File: config.mk
export PLATFORM = ihp-sg13g2
export DESIGN_NAME = alu_pipe
export DESIGN_NICKNAME = d
export VERILOG_FILES = /design/src/rtl/alu_pkg.sv /design/src/rtl/alu_pipe_reg.sv /design/src/rtl/alu_pipe.sv
export SDC_FILE = /design/constraint.sdc
export NUM_CORES = 1
export LEC_CHECK = 0
export BUFFER_PORTS_ARGS = -buffer_cell sg13g2_buf_2
export CAP_MARGIN = 20
export CORE_MARGIN = 24
export CORE_UTILIZATION = 55
export CTS_CLUSTER_DIAMETER = 150
export DETAILED_ROUTE_END_ITERATION = 12
export GPL_ROUTABILITY_DRIVEN = 0
export PLACE_DENSITY = 0.85
export SYNTH_ARGS = -nofsm -noshare
export SYNTH_HDL_FRONTEND = slang
export SYNTH_SLANG_ARGS = --single-unit
File: constraint.sdc
create_clock -name clk -period 2.4 [get_ports clk]
set_clock_uncertainty 0.05 [all_clocks]
set_input_delay 0.36 -clock clk [delete_from_list [all_inputs] [get_ports clk]]
set_output_delay 0.36 -clock clk [all_outputs]
set_load 0.005 [all_outputs]
File: src/rtl/alu_pkg.sv
// Opcode encoding and helpers shared by the pipelined ALU and its testbench.
package alu_pkg;

    typedef logic [2:0] alu_op_t;

    localparam alu_op_t OP_ADD  = 3'b000;
    localparam alu_op_t OP_SUB  = 3'b001;
    localparam alu_op_t OP_RSUB = 3'b010;
    localparam alu_op_t OP_OR   = 3'b011;
    localparam alu_op_t OP_AND  = 3'b100;
    localparam alu_op_t OP_XOR  = 3'b101;
    localparam alu_op_t OP_XNOR = 3'b110;
    localparam alu_op_t OP_ZERO = 3'b111;

    // Only the adder-based opcodes produce meaningful carry and overflow.
    function automatic logic is_arith(input alu_op_t op);
        return (op == OP_ADD) || (op == OP_SUB) || (op == OP_RSUB);
    endfunction

endpackage

File: src/rtl/alu_pipe_reg.sv
// Pipeline slot: a valid bit plus payload, loaded on enable and cleared by synchronous reset.
module alu_pipe_reg #(
    parameter int WIDTH = 8
) (
    input  logic             clk,
    input  logic             rst,
    input  logic             en,
    input  logic             d_valid,
    input  logic [WIDTH-1:0] d_data,
    output logic             q_valid,
    output logic [WIDTH-1:0] q_data
);

    always_ff @(posedge clk) begin
        if (rst) begin
            q_valid <= 1'b0;
            q_data  <= '0;
        end else if (en) begin
            q_valid <= d_valid;
            q_data  <= d_data;
        end
    end

endmodule

File: src/rtl/alu_pipe.sv
// Two-stage pipelined ALU with valid/ready handshake, split-carry adder and registered C/Z/N/V flags.
module alu_pipe
    import alu_pkg::*;
#(
    parameter int WIDTH = 64
) (
    input  logic             clk,
    input  logic             rst,
    input  logic             in_valid,
    output logic             in_ready,
    input  logic [WIDTH-1:0] in_a,
    input  logic [WIDTH-1:0] in_b,
    input  logic [2:0]       in_op,
    output logic             out_valid,
    input  logic             out_ready,
    output logic [WIDTH-1:0] out_res,
    output logic             out_c,
    output logic             out_z,
    output logic             out_n,
    output logic             out_v
);

    localparam int LO   = WIDTH / 2;
    localparam int HI   = WIDTH - LO;
    localparam int S1_W = 3 + 2 * WIDTH + LO + 1;
    localparam int S2_W = WIDTH + 4;

    logic adv;

    // The whole pipe moves together; it only stalls when a finished result is waiting.
    assign adv      = out_ready | ~out_valid;
    assign in_ready = adv;

    logic [WIDTH-1:0] sel_a;
    logic [WIDTH-1:0] sel_b;
    logic             cin;
    logic [LO:0]      lo_sum;

    // Subtractions become additions of an inverted operand with carry-in set.
    always_comb begin
        sel_a = in_a;
        sel_b = in_b;
        cin   = 1'b0;
        case (alu_op_t'(in_op))
            OP_SUB: begin
                sel_b = ~in_b;
                cin   = 1'b1;
            end
            OP_RSUB: begin
                sel_a = in_b;
                sel_b = ~in_a;
                cin   = 1'b1;
            end
            default: ;
        endcase
    end

    assign lo_sum = {1'b0, sel_a[LO-1:0]} + {1'b0, sel_b[LO-1:0]} + {{LO{1'b0}}, cin};

    logic             s1_valid;
    logic [S1_W-1:0]  s1_q;

    alu_pipe_reg #(.WIDTH(S1_W)) u_stage1 (
        .clk     (clk),
        .rst     (rst),
        .en      (adv),
        .d_valid (in_valid),
        .d_data  ({in_op, sel_a, sel_b, lo_sum}),
        .q_valid (s1_valid),
        .q_data  (s1_q)
    );

    alu_op_t          s1_op;
    logic [WIDTH-1:0] s1_a;
    logic [WIDTH-1:0] s1_b;
    logic [LO-1:0]    s1_lo;
    logic             s1_clo;

    assign s1_op  = s1_q[S1_W-1 -: 3];
    assign s1_a   = s1_q[S1_W-4 -: WIDTH];
    assign s1_b   = s1_q[S1_W-4-WIDTH -: WIDTH];
    assign s1_clo = s1_q[LO];
    assign s1_lo  = s1_q[LO-1:0];

    logic [HI:0]      hi_sum;
    logic [WIDTH-1:0] sum;
    logic [WIDTH-1:0] res;
    logic             c_flag;
    logic             v_flag;
    logic             z_flag;
    logic             n_flag;

    assign hi_sum = {1'b0, s1_a[WIDTH-1:LO]} + {1'b0, s1_b[WIDTH-1:LO]} + {{HI{1'b0}}, s1_clo};
    assign sum    = {hi_sum[HI-1:0], s1_lo};

    // Logic ops see the unmodified operands because the select stage leaves them untouched.
    always_comb begin
        res    = sum;
        c_flag = 1'b0;
        v_flag = 1'b0;
        case (s1_op)
            OP_OR:   res = s1_a | s1_b;
            OP_AND:  res = s1_a & s1_b;
            OP_XOR:  res = s1_a ^ s1_b;
            OP_XNOR: res = ~(s1_a ^ s1_b);
            OP_ZERO: res = '0;
            default: ;
        endcase
        if (is_arith(s1_op)) begin
            c_flag = hi_sum[HI];
            v_flag = (s1_a[WIDTH-1] == s1_b[WIDTH-1]) && (sum[WIDTH-1] != s1_a[WIDTH-1]);
        end
    end

    assign z_flag = (res == '0);
    assign n_flag = res[WIDTH-1];

    logic [S2_W-1:0] s2_q;

    alu_pipe_reg #(.WIDTH(S2_W)) u_stage2 (
        .clk     (clk),
        .rst     (rst),
        .en      (adv),
        .d_valid (s1_valid),
        .d_data  ({res, c_flag, z_flag, n_flag, v_flag}),
        .q_valid (out_valid),
        .q_data  (s2_q)
    );

    assign out_res = s2_q[S2_W-1 -: WIDTH];
    assign out_c   = s2_q[3];
    assign out_z   = s2_q[2];
    assign out_n   = s2_q[1];
    assign out_v   = s2_q[0];

endmodule

==> flow_metrics.py, run 1 <==
metrics = {
    "cts": {
        "clock_latency_ns": 0.30,
        "cts_buffers": 39,
        "cts.clk_slew.worst_paths_ns": 0.03,
        "cts.path.max_buffers": 3,
        "htree_levels": 3,
        "cts.sinks": 233,
        "hold_buffers": 0,
        "root_buffer": "buf_8",
        "cts_tree": "done",
    },
    "power_and_ir_drop": {
        "power.leakage_nw": 1670,
        "p_total_mw": 12.6,
        "combPwrFrac": 0.249,
        "seqPwrFrac": 0.476,
        "p_int_mw": 9.36,
        "switching_share": 0.257,
        "switchingPower_mw": 3.24,
        "power.density_nw_per_um2": 256,
        "pwr-share-clk": 0.275,
        "ir_drop_uv": 9460,
    },
    "placement": {
        "place_area_um2": 46400,
        "port_buffers": 204,
        "dpl.hpwl_um": 85500,
        "dpl.cell_count": 4117,
    },
    "global_routing": {
        "grt_usage": 0.137,
        "antenna_found_initial": 0,
        "gr-total-overflow": 0,
        "grt_first_pass_wirelength_um": 167000,
        "grt_pass1_vias": 25100,
        "grt_max_degree": 9,
    },
    "job": {
        "maxCapViolCount": 0,
    },
    "timing": {
        "max_freq_ghz": 0.341,
        "drv_fanout": 0,
        "min_period_ns": 2.93,
        "rsz0062_at_grt": "true",
        "setup_viol": 11,
        "hold_violations": 0,
        "finalMaxSlewViolations": 0,
        "worst_slack_ns": -0.529,
        "maxSlewHeadroom": 0.838,
        "period_share": 1.22,
        "timing.setup.tns_ns": -1.77,
        "tightest_slew_ns": 0.407,
    },
    "drt": {
        "wl_metal2_um": 51400,
        "wire_per_inst_um": 26.2,
        "drc": 0,
        "routed_via_density": 6.39,
        "wl_um": 111000,
        "first_pass_iters": 5,
        "postRouteAntennaNets": 0,
        "wl_metal4_um": 12400,
        "via_count": 27000,
        "wl_metal3_um": 46900,
        "drt_iter0_drc": 2315,
    },
    "synthesis": {
        "syn_area_per_cell_um2": 12.3,
        "synthesis.area_um2": 39700,
        "seq_area_frac_synth": 0.288,
        "synth_ff_type": "dfrbpq_1",
        "synth.ff_latch_count": 233,
        "ys_warn_count": 1,
        "synth_cell_types": 40,
        "synthCells": 3238,
    },
    "critical_path": {
        "cp.arrival_ns": 3.06,
        "critical_path_class": "flip-flop to flip-flop",
        "r2r-start": "u_stage1.q_data[161]",
        "required_ns": 2.53,
        "crit_path_end_kind": "flip-flop",
        "path_max_fanout": 8,
        "reg2reg_to": "u_stage2.q_data[2]",
        "start_kind": "flip-flop",
        "r2r_cells": 16,
        "r2r_setup_slack_ns": -0.53,
    },
    "status": {
        "status": "finished, violations left",
        "failed_checks": "setup timing",
    },
    "floorplanning": {
        "die_width_um": 317,
        "dieArea_um2": 100000,
        "well_tap_count": 0,
        "ios": 205,
        "core-area_um2": 71000,
        "start_util": 0.559,
        "die_h_um": 317,
        "rows": 70,
    },
    "min_path": {
        "min_to": "u_stage1.q_valid",
        "min_path_cells": 3,
        "hp-class": "input port to flip-flop",
        "hold_path_startpoint": "in_valid",
    },
    "final_layout": {
        "drive_above_1_share": 0.115,
        "stdcell_area_um2": 49200,
        "fill_cells": 3501,
        "stdcell_count": 4227,
        "fin_util": 0.693,
        "layout.nets": 4360,
        "area_growth_pct": 24.0,
        "n_antenna_cell": 0,
    },
}
## per-stage QoR
| step | hold slack (ns) | setup slack, ns |
|---|---|---|
| after floorplan | 0.220 | -0.181 |
| after detailed placement | 0.237 | -0.527 |
| final | 0.204 | -0.529 |
| after global routing | 0.172 | -0.674 |
| after CTS | 0.172 | -0.395 |
| after global placement | 0.232 | -0.492 |
## layout make-up
cell class              count  area, um^2  area share
multi-input cells        2455       24200       0.492
flip-flops and latches    233       11400       0.232
repair buffers           1157        9560       0.194
clock buffers              42        1710      0.0347
tie cells                 233        1690      0.0344
inverters                 106         579      0.0118
clock inverters             1        5.44    0.000111
## worst max-delay path: stages (launching register included)
cell and delay [ns]:
dfrbpq_2 0.22, buf_1 0.11, and2_2 0.12, buf_4 0.11, buf_8 0.09, o21ai_1 0.14
mux2_1 0.19, nand4_1 0.24, nor2_1 0.13, nand4_1 0.19, or3_1 0.20, nor4_2 0.13
nand4_1 0.20, or4_1 0.26, or4_1 0.19, nor4_2 0.09, a21o_1 0.12
## cell families (layout without fill, tap and decap cells)
family / count (synthesis) / count (layout) / share of synthesized area
AO/OA/AOI/OAI: 1032 / 1032 / 0.264
XOR/XNOR: 108 / 108 / 0.0395
buffers and inverters: 549 / 1306 / 0.110
flip-flops: 233 / 233 / 0.288
multiplexers: 101 / 101 / 0.0462
other: 1 / 233 / 0.000183
AND/OR/NAND/NOR: 1214 / 1214 / 0.253
## per-layer routing
metal	vias to the layer above	global-route usage	share of wire
Metal1	13000	-	-
Metal2	12200	0.342	0.46
Metal3	1761	0.207	0.42
Metal4	28	0.0144	0.11
Metal5	-	0	0.0011
## Yosys cell counts (3+ instances only)
master      n  area (um^2)
nand2b_1   32          290
a21o_1     65          826
mux2_1    101         1830
buf_4      25          363
and2_1     58          526
dfrbpq_1  233        11400
or3_1      35          445
nor2_1    450         3270
nor2_2      5         54.4
or4_1       6         87.1
buf_1     330         2400
nand2_1   317         2300
xnor2_1    83         1200
nand3_1    46          417
nor2b_1    50          454
and3_1     12          152
a21oi_2     4         58.1
buf_2      74          671
or2_1      33          299
xor2_1     25          363
nand4_1    22          240
inv_1     106          577
buf_8      10          236
a221oi_1  130         1890
and4_1      6         87.1
nor4_1     23          250
nor3_1    101          916
nor3_2      3         49.0
nand3b_1    7         88.9
o21ai_1   423         3840
nor2b_2     3         38.1
a22oi_1    80          868
a21oi_1   330         2990
## flip-flops by register name (all words and copies together) (netlist names)
register	count
u_stage2.q_valid	1
u_stage2.q_data	67
u_stage1.q_valid	1
u_stage1.q_data	164
## what timing repair did
item                       in CTS  in global routing
setup endpoints to repair      30                 52
pin swaps                      50                 73
hold endpoints to repair        0                  0
setup buffers                  26                 47
gates resized for setup        42                 88
## layout by cell type, fill, tap and decap left out, drive strengths merged, types with 7 or more instances in the layout
cell type  synthesis  routed
mux2             101     101
nand2b            32      32
and2              58      58
nor3             104     104
tiehi              1     233
nand3b             7       7
a21o              65      65
nor2             455     455
buf              441    1199
nor2b             53      53
a21oi            334     334
dfrbpq           233     233
nand3             46      46
xor2              25      25
o21ai            423     423
and3              12      12
inv              106     107
or3               36      36
xnor2             83      83
nor4              24      24
nand2            319     319
or2               34      34
a22oi             80      80
a221oi           130     130
nand4             22      22
## how the worst max path moves through the flow
| stage | to | cells after the start | from |
|---|---|---|---|
| after floorplan | u_stage1.q_data[31] | 17 | in_op[0] |
| after global placement | u_stage2.q_data[2] | 16 | u_stage1.q_data[161] |
| after detailed placement | u_stage2.q_data[2] | 17 | u_stage1.q_data[161] |
| after CTS | u_stage2.q_data[2] | 16 | u_stage1.q_data[161] |
| after global routing | u_stage2.q_data[2] | 16 | u_stage1.q_data[161] |
| final | u_stage2.q_data[2] | 16 | u_stage1.q_data[161] |
## power groups by stage
stage	clock [mW]	sequential (mW)	combinational [mW]
2_1_floorplan	0	5.87	1.93
3_3_place_gp	0	5.99	2.82
3_5_place_dp	0	6.01	2.90
4_1_cts	3.46	5.98	2.97
5_1_grt	3.61	6.02	3.42
6_report	3.47	6.00	3.14
Note: power is estimated with default switching activity, not from simulation.
==> run 2, diff against run 1 <==
--- a/config.mk
+++ b/config.mk
@@ -7,12 +7,13 @@
 export LEC_CHECK = 0
 export BUFFER_PORTS_ARGS = -buffer_cell sg13g2_buf_2
 export CAP_MARGIN = 20
+export CORE_ASPECT_RATIO = 0.5
 export CORE_MARGIN = 24
 export CORE_UTILIZATION = 55
 export CTS_CLUSTER_DIAMETER = 150
 export DETAILED_ROUTE_END_ITERATION = 12
 export GPL_ROUTABILITY_DRIVEN = 0
-export PLACE_DENSITY = 0.85
+export PLACE_DENSITY = 0.82
 export SYNTH_ARGS = -nofsm -noshare
 export SYNTH_HDL_FRONTEND = slang
 export SYNTH_SLANG_ARGS = --single-unit
==> constraint.sdc (replaced) <==
create_clock -name clk -period 3 [get_ports clk]
set_clock_uncertainty 0.05 [all_clocks]
set_input_delay 0.45 -clock clk [delete_from_list [all_inputs] [get_ports clk]]
set_output_delay 0.45 -clock clk [all_outputs]
set_load 0.005 [all_outputs]
==> flow_metrics.py, run 2 (synthesis results as in run 1) <==
metrics = {
    "status": {
        "status": "completed",
    },
    "timing": {
        "finalMaxSlewViolations": 0,
        "tightest_slew_ns": 0.369,
        "drv_fanout": 0,
        "maxSlewHeadroom": 0.853,
        "setup_viol": 0,
        "max_freq_ghz": 0.347,
        "min_period_ns": 2.88,
        "hold_violations": 0,
        "period_share": 0.961,
        "timing.setup.tns_ns": 0,
    },
    "critical_path": {
        "cp_cell_sequence": "buf_2 > and2_2 > buf_2 > buf_1 > o21ai_1 > mux2_1 > nand4_1 > nor2_1 > nand4_1 > or3_1 > nor4_2 > nand4_1 > or4_1 > or4_1 > nor4_1 > a21o_1",
        "crit_cells": 16,
        "worstSetupStartpoint": "u_stage1.q_data[161]",
        "crit_path_end_kind": "flip-flop",
        "r2r_setup_slack_ns": 0.12,
        "r2r_cells": 16,
        "endpoint": "u_stage2.q_data[2]",
        "reg2reg_to": "u_stage2.q_data[2]",
        "r2r-start": "u_stage1.q_data[161]",
        "cp_common_cell": "nand4_1",
        "crit_buf_inv": 3,
        "path_max_fanout": 8,
        "slowest_stage": "or4_1",
        "required_ns": 3.10,
        "start_kind": "flip-flop",
        "cp.arrival_ns": 2.98,
        "critical_path_class": "flip-flop to flip-flop",
        "slowest_delay_ns": 0.22,
        "path_delay_family": "simple AND/OR/NAND/NOR gates",
    },
    "floorplanning": {
        "dieArea_um2": 102000,
        "start_util": 0.564,
        "die_h_um": 238,
        "rows": 49,
        "core-area_um2": 70300,
        "well_tap_count": 0,
        "die_width_um": 428,
        "ios": 205,
    },
    "cts": {
        "hold_buffers": 0,
        "cts.clk_slew.worst_paths_ns": 0.03,
        "cts_buffers": 39,
        "cts.path.max_buffers": 3,
        "cts.sinks": 233,
        "clock_latency_ns": 0.26,
        "root_buffer": "buf_16",
        "htree_levels": 3,
        "cts_tree": "done",
    },
    "global_routing": {
        "gr-total-overflow": 0,
        "grt_pass1_vias": 23100,
        "antenna_found_initial": 0,
        "grt_first_pass_wirelength_um": 157000,
        "grt_usage": 0.125,
        "grt_max_degree": 9,
    },
    "drt": {
        "wire_per_inst_um": 27.6,
        "wl_um": 103000,
        "drt_iter0_drc": 2320,
        "postRouteAntennaNets": 0,
        "routed_via_density": 6.57,
        "drc": 0,
        "first_pass_iters": 5,
        "via_count": 24500,
    },
    "power_and_ir_drop": {
        "p_int_mw": 7.50,
        "power.density_nw_per_um2": 222,
        "pwr-share-clk": 0.304,
        "ir_drop_uv": 8130,
        "p_total_mw": 10.0,
        "switching_share": 0.250,
        "power.leakage_nw": 1820,
        "seqPwrFrac": 0.482,
        "switchingPower_mw": 2.50,
        "combPwrFrac": 0.214,
    },
    "final_layout": {
        "stdcell_count": 3736,
        "largest_reg_flops": 164,
        "largestRegisters": "u_stage1.q_data (164), u_stage2.q_data (67)",
        "fin_util": 0.640,
        "seq_area_um2": 11400,
        "drive_above_1_share": 0.0921,
        "final_common_cell": "nor2_1",
        "regMostFlops": "u_stage1.q_data",
        "fill_cells": 3751,
        "stdcell_area_um2": 45000,
        "layout_common_cells": "nor2_1 (447), o21ai_1 (423), buf_1 (401)",
        "n_antenna_cell": 0,
        "multi_input_area_um2": 24000,
        "area_growth_pct": 13.3,
        "layout.nets": 3869,
    },
    "placement": {
        "port_buffers": 204,
        "dpl.hpwl_um": 83600,
        "dpl.cell_count": 3678,
        "place_area_um2": 42800,
    },
    "min_path": {
        "hold_path_startpoint": "u_stage2.q_data[22]",
        "hp-class": "flip-flop to flip-flop",
    },
    "job": {
        "maxCapViolCount": 0,
    },
}
## run 2: cell types whose count changed in the layout (fill, tap and decap cells not counted), moves of 8 or more
cell | before | now
buf_16 | 34 | 42
nor2_2 | 22 | 8
buf_1 | 800 | 401
nor2_1 | 433 | 447
buf_2 | 306 | 255
a21oi_2 | 20 | 4
buf_4 | 27 | 6
buf_8 | 32 | 4
a21oi_1 | 314 | 330
## run 2: per-stage QoR
step                      hold slack [ns]  worst slack, ns
after floorplan                     0.220            0.328
after global placement              0.232           0.0889
after detailed placement            0.247          0.00826
after CTS                           0.253          0.00175
after global routing                0.262         -0.00637
final                               0.254            0.116
## run 2: cell type report
cell class	count	area share
Sequential cell	233	0.254
Clock buffer	42	0.0424
Timing Repair Buffer	666	0.120
Inverter	106	0.0128
Tie cell	233	0.0376
Clock inverter	1	0.000121
Multi-Input combinational cell	2455	0.533
## run 2: how the worst min path moves through the flow
| stage | end | slack (ns) | depth (start not counted) |
|---|---|---|---|
| floorplan | u_stage2.q_valid | 0.22 | 2 |
| global placement | u_stage1.q_valid | 0.23 | 2 |
| detailed placement | u_stage2.q_data[22] | 0.25 | 2 |
| CTS | u_stage2.q_data[22] | 0.25 | 2 |
| global route | u_stage2.q_data[28] | 0.26 | 2 |
| finish | u_stage2.q_data[22] | 0.25 | 2 |
## run 2: what timing repair did
action | 4_1_cts | 5_1_grt
gates resized for setup | 3 | 35
pin swaps | 2 | 21
setup endpoints to repair | 1 | 4
setup buffers | 0 | 15
## run 2: per-layer routing
layer / track usage / up-vias / wire length, um
Metal1: - / 12000 / -
Metal3: 0.200 / 1216 / 45600
Metal5: 0 / - / 159
Metal4: 0.00241 / 22 / 6420
Metal2: 0.309 / 11300 / 50900
## run 2: tightest hold or removal path, stage by stage, from the launching register on
cell      delay [ns]
dfrbpq_1        0.17
a21oi_1         0.07
nor2_1          0.03
## run 2: power by group through the flow
stage	sequential [mW]	combinational, mW	clock (mW)
2_1_floorplan	4.70	1.54	0
3_3_place_gp	4.82	2.00	0
3_5_place_dp	4.84	2.06	0
4_1_cts	4.81	2.07	3.04
5_1_grt	4.84	2.34	3.16
6_report	4.82	2.14	3.04
==> run 3, diff against run 2 <==
--- a/config.mk
+++ b/config.mk
@@ -10,6 +10,7 @@
 export CORE_ASPECT_RATIO = 0.5
 export CORE_MARGIN = 24
 export CORE_UTILIZATION = 55
+export CTS_BUF_LIST = sg13g2_buf_4
 export CTS_CLUSTER_DIAMETER = 150
 export DETAILED_ROUTE_END_ITERATION = 12
 export GPL_ROUTABILITY_DRIVEN = 0
==> flow_metrics.py, run 3 (synthesis results as in run 1) <==
metrics = {
    "placement": {
        "place_area_um2": 42800,
        "dpl.cell_count": 3678,
        "port_buffers": 204,
        "dpl.hpwl_um": 83600,
        "pre_cts_slack_ns": 0.00826,
    },
    "timing": {
        "min_period_ns": 2.85,
        "holdWs_ns": 0.193,
        "max_freq_ghz": 0.351,
        "tightest_slew_ns": 0.364,
        "hold_violations": 0,
        "finalMaxSlewViolations": 0,
        "drv_fanout": 0,
        "worst_slack_ns": 0.152,
        "setup_viol": 0,
        "rsz0062_at_grt": "false",
        "timing.setup.tns_ns": 0,
        "maxSlewHeadroom": 0.855,
        "period_share": 0.949,
    },
    "power_and_ir_drop": {
        "pwr-share-clk": 0.156,
        "p_int_mw": 5.94,
        "p_total_mw": 8.19,
        "ir_drop_uv": 4880,
        "switching_share": 0.274,
        "switchingPower_mw": 2.24,
        "power.density_nw_per_um2": 187,
        "seqPwrFrac": 0.584,
        "power.leakage_nw": 1850,
        "combPwrFrac": 0.260,
    },
    "drt": {
        "drt_iter0_drc": 2204,
        "postRouteAntennaNets": 0,
        "drc": 0,
        "routed_via_density": 6.51,
        "first_pass_iters": 5,
        "wl_um": 102000,
        "via_count": 24300,
        "wire_per_inst_um": 27.2,
    },
    "cts": {
        "clock_latency_ns": 0.41,
        "cts_buffers": 39,
        "htree_levels": 3,
        "root_buffer": "buf_4",
        "hold_buffers": 0,
        "cts.path.max_buffers": 3,
        "cts.clk_slew.worst_paths_ns": 0.08,
        "cts_tree": "done",
        "cts.sinks": 233,
    },
    "final_layout": {
        "largest_reg_flops": 164,
        "area_growth_pct": 10.1,
        "n_antenna_cell": 0,
        "final_common_cell": "nor2_1",
        "multi_input_area_um2": 24000,
        "drive_above_1_share": 0.0929,
        "stdcell_area_um2": 43700,
        "stdcell_count": 3736,
        "layout.nets": 3869,
        "layout_common_cells": "nor2_1 (447), o21ai_1 (423), buf_1 (401)",
        "regMostFlops": "u_stage1.q_data",
        "fin_util": 0.621,
        "fill_cells": 3906,
        "seq_area_um2": 11400,
        "largestRegisters": "u_stage1.q_data (164), u_stage2.q_data (67)",
    },
    "floorplanning": {
        "ios": 205,
        "well_tap_count": 0,
        "die_h_um": 238,
        "core-area_um2": 70300,
        "rows": 49,
        "die_width_um": 428,
        "start_util": 0.564,
        "dieArea_um2": 102000,
    },
    "critical_path": {
        "cp.arrival_ns": 3.10,
        "slowest_stage": "dfrbpq_1",
        "worstSetupStartpoint": "u_stage1.q_data[32]",
        "path_delay_family": "simple AND/OR/NAND/NOR gates",
        "crit_path_end_kind": "flip-flop",
        "crit_buf_inv": 2,
        "required_ns": 3.26,
        "path_max_fanout": 8,
        "start_kind": "flip-flop",
        "critical_path_class": "flip-flop to flip-flop",
        "cp_cell_sequence": "a21oi_2 > nor2_1 > a221oi_1 > buf_2 > buf_1 > o21ai_1 > nand4_1 > nand3_1 > a221oi_1 > nand2_1 > nor4_2 > nand4_1 > or4_1 > or4_1 > nor4_1 > a21o_1",
        "slowest_delay_ns": 0.26,
        "r2r-start": "u_stage1.q_data[32]",
    },
    "global_routing": {
        "grt_pass1_vias": 23000,
        "grt_max_degree": 9,
        "antenna_found_initial": 0,
        "gr-total-overflow": 0,
        "grt_usage": 0.123,
        "grt_first_pass_wirelength_um": 155000,
    },
    "min_path": {
        "hp-class": "input port to flip-flop",
        "hold_path_startpoint": "in_valid",
    },
    "status": {
        "status": "completed",
    },
    "job": {
        "maxCapViolCount": 0,
    },
}
## run 3: cell types whose count changed in the layout (fill, tap and decap cells not counted)
cell / before / now
buf_4: 6 / 46
dfrbpq_1: 227 / 225
inv_8: 0 / 1
inv_2: 0 / 1
inv_1: 107 / 106
buf_2: 255 / 256
buf_16: 42 / 0
dfrbpq_2: 6 / 8
## run 3: worst reg2reg max path: cells and delay by family, from the launching register on
family / cells / stage delay [ns]
buffers and inverters: 2 / 0.31
AO/OA/AOI/OAI: 5 / 0.90
flip-flops: 1 / 0.26
AND/OR/NAND/NOR: 9 / 1.26
## run 3: power by group through the flow
| stage | sequential, mW | clock (mW) | combinational, mW |
|---|---|---|---|
| finish | 4.78 | 1.27 | 2.13 |
| global route | 4.80 | 1.39 | 2.33 |
| CTS | 4.77 | 1.27 | 2.07 |
| detailed placement | 4.84 | 0 | 2.06 |
| global placement | 4.82 | 0 | 2.00 |
| floorplan | 4.70 | 0 | 1.54 |
## run 3: layer usage
layer / up-vias / wire length, um / global-route usage
Metal2: 11200 / 50000 / 0.300
Metal5: - / 137 / 0
Metal3: 1131 / 45300 / 0.200
Metal1: 12000 / - / -
Metal4: 18 / 6130 / 0.00339
## run 3: cell type report
| type | count | area share |
|---|---|---|
| tie cells | 233 | 0.0387 |
| clock buffers | 41 | 0.0136 |
| repair buffers | 666 | 0.124 |
| clock inverters | 2 | 0.000540 |
| multi-input cells | 2455 | 0.549 |
| inverters | 106 | 0.0132 |
| flip-flops and latches | 233 | 0.262 |
## run 3: repair_timing
action                                  CTS  global route
pin swaps                                 2            20
gates resized for setup                   1            38
setup buffers                             0            15
endpoints found under the setup margin    1             5
## run 3: worst paths after layout
| path | to | cells after the start | slack [ns] |
|---|---|---|---|
| hold / removal | u_stage1.q_valid | 3 | 0.19 |
| hold reg to reg | u_stage2.q_data[65] | 2 | 0.26 |
| setup reg to reg | u_stage2.q_data[2] | 16 | 0.15 |
| setup / recovery | u_stage2.q_data[2] | 16 | 0.15 |
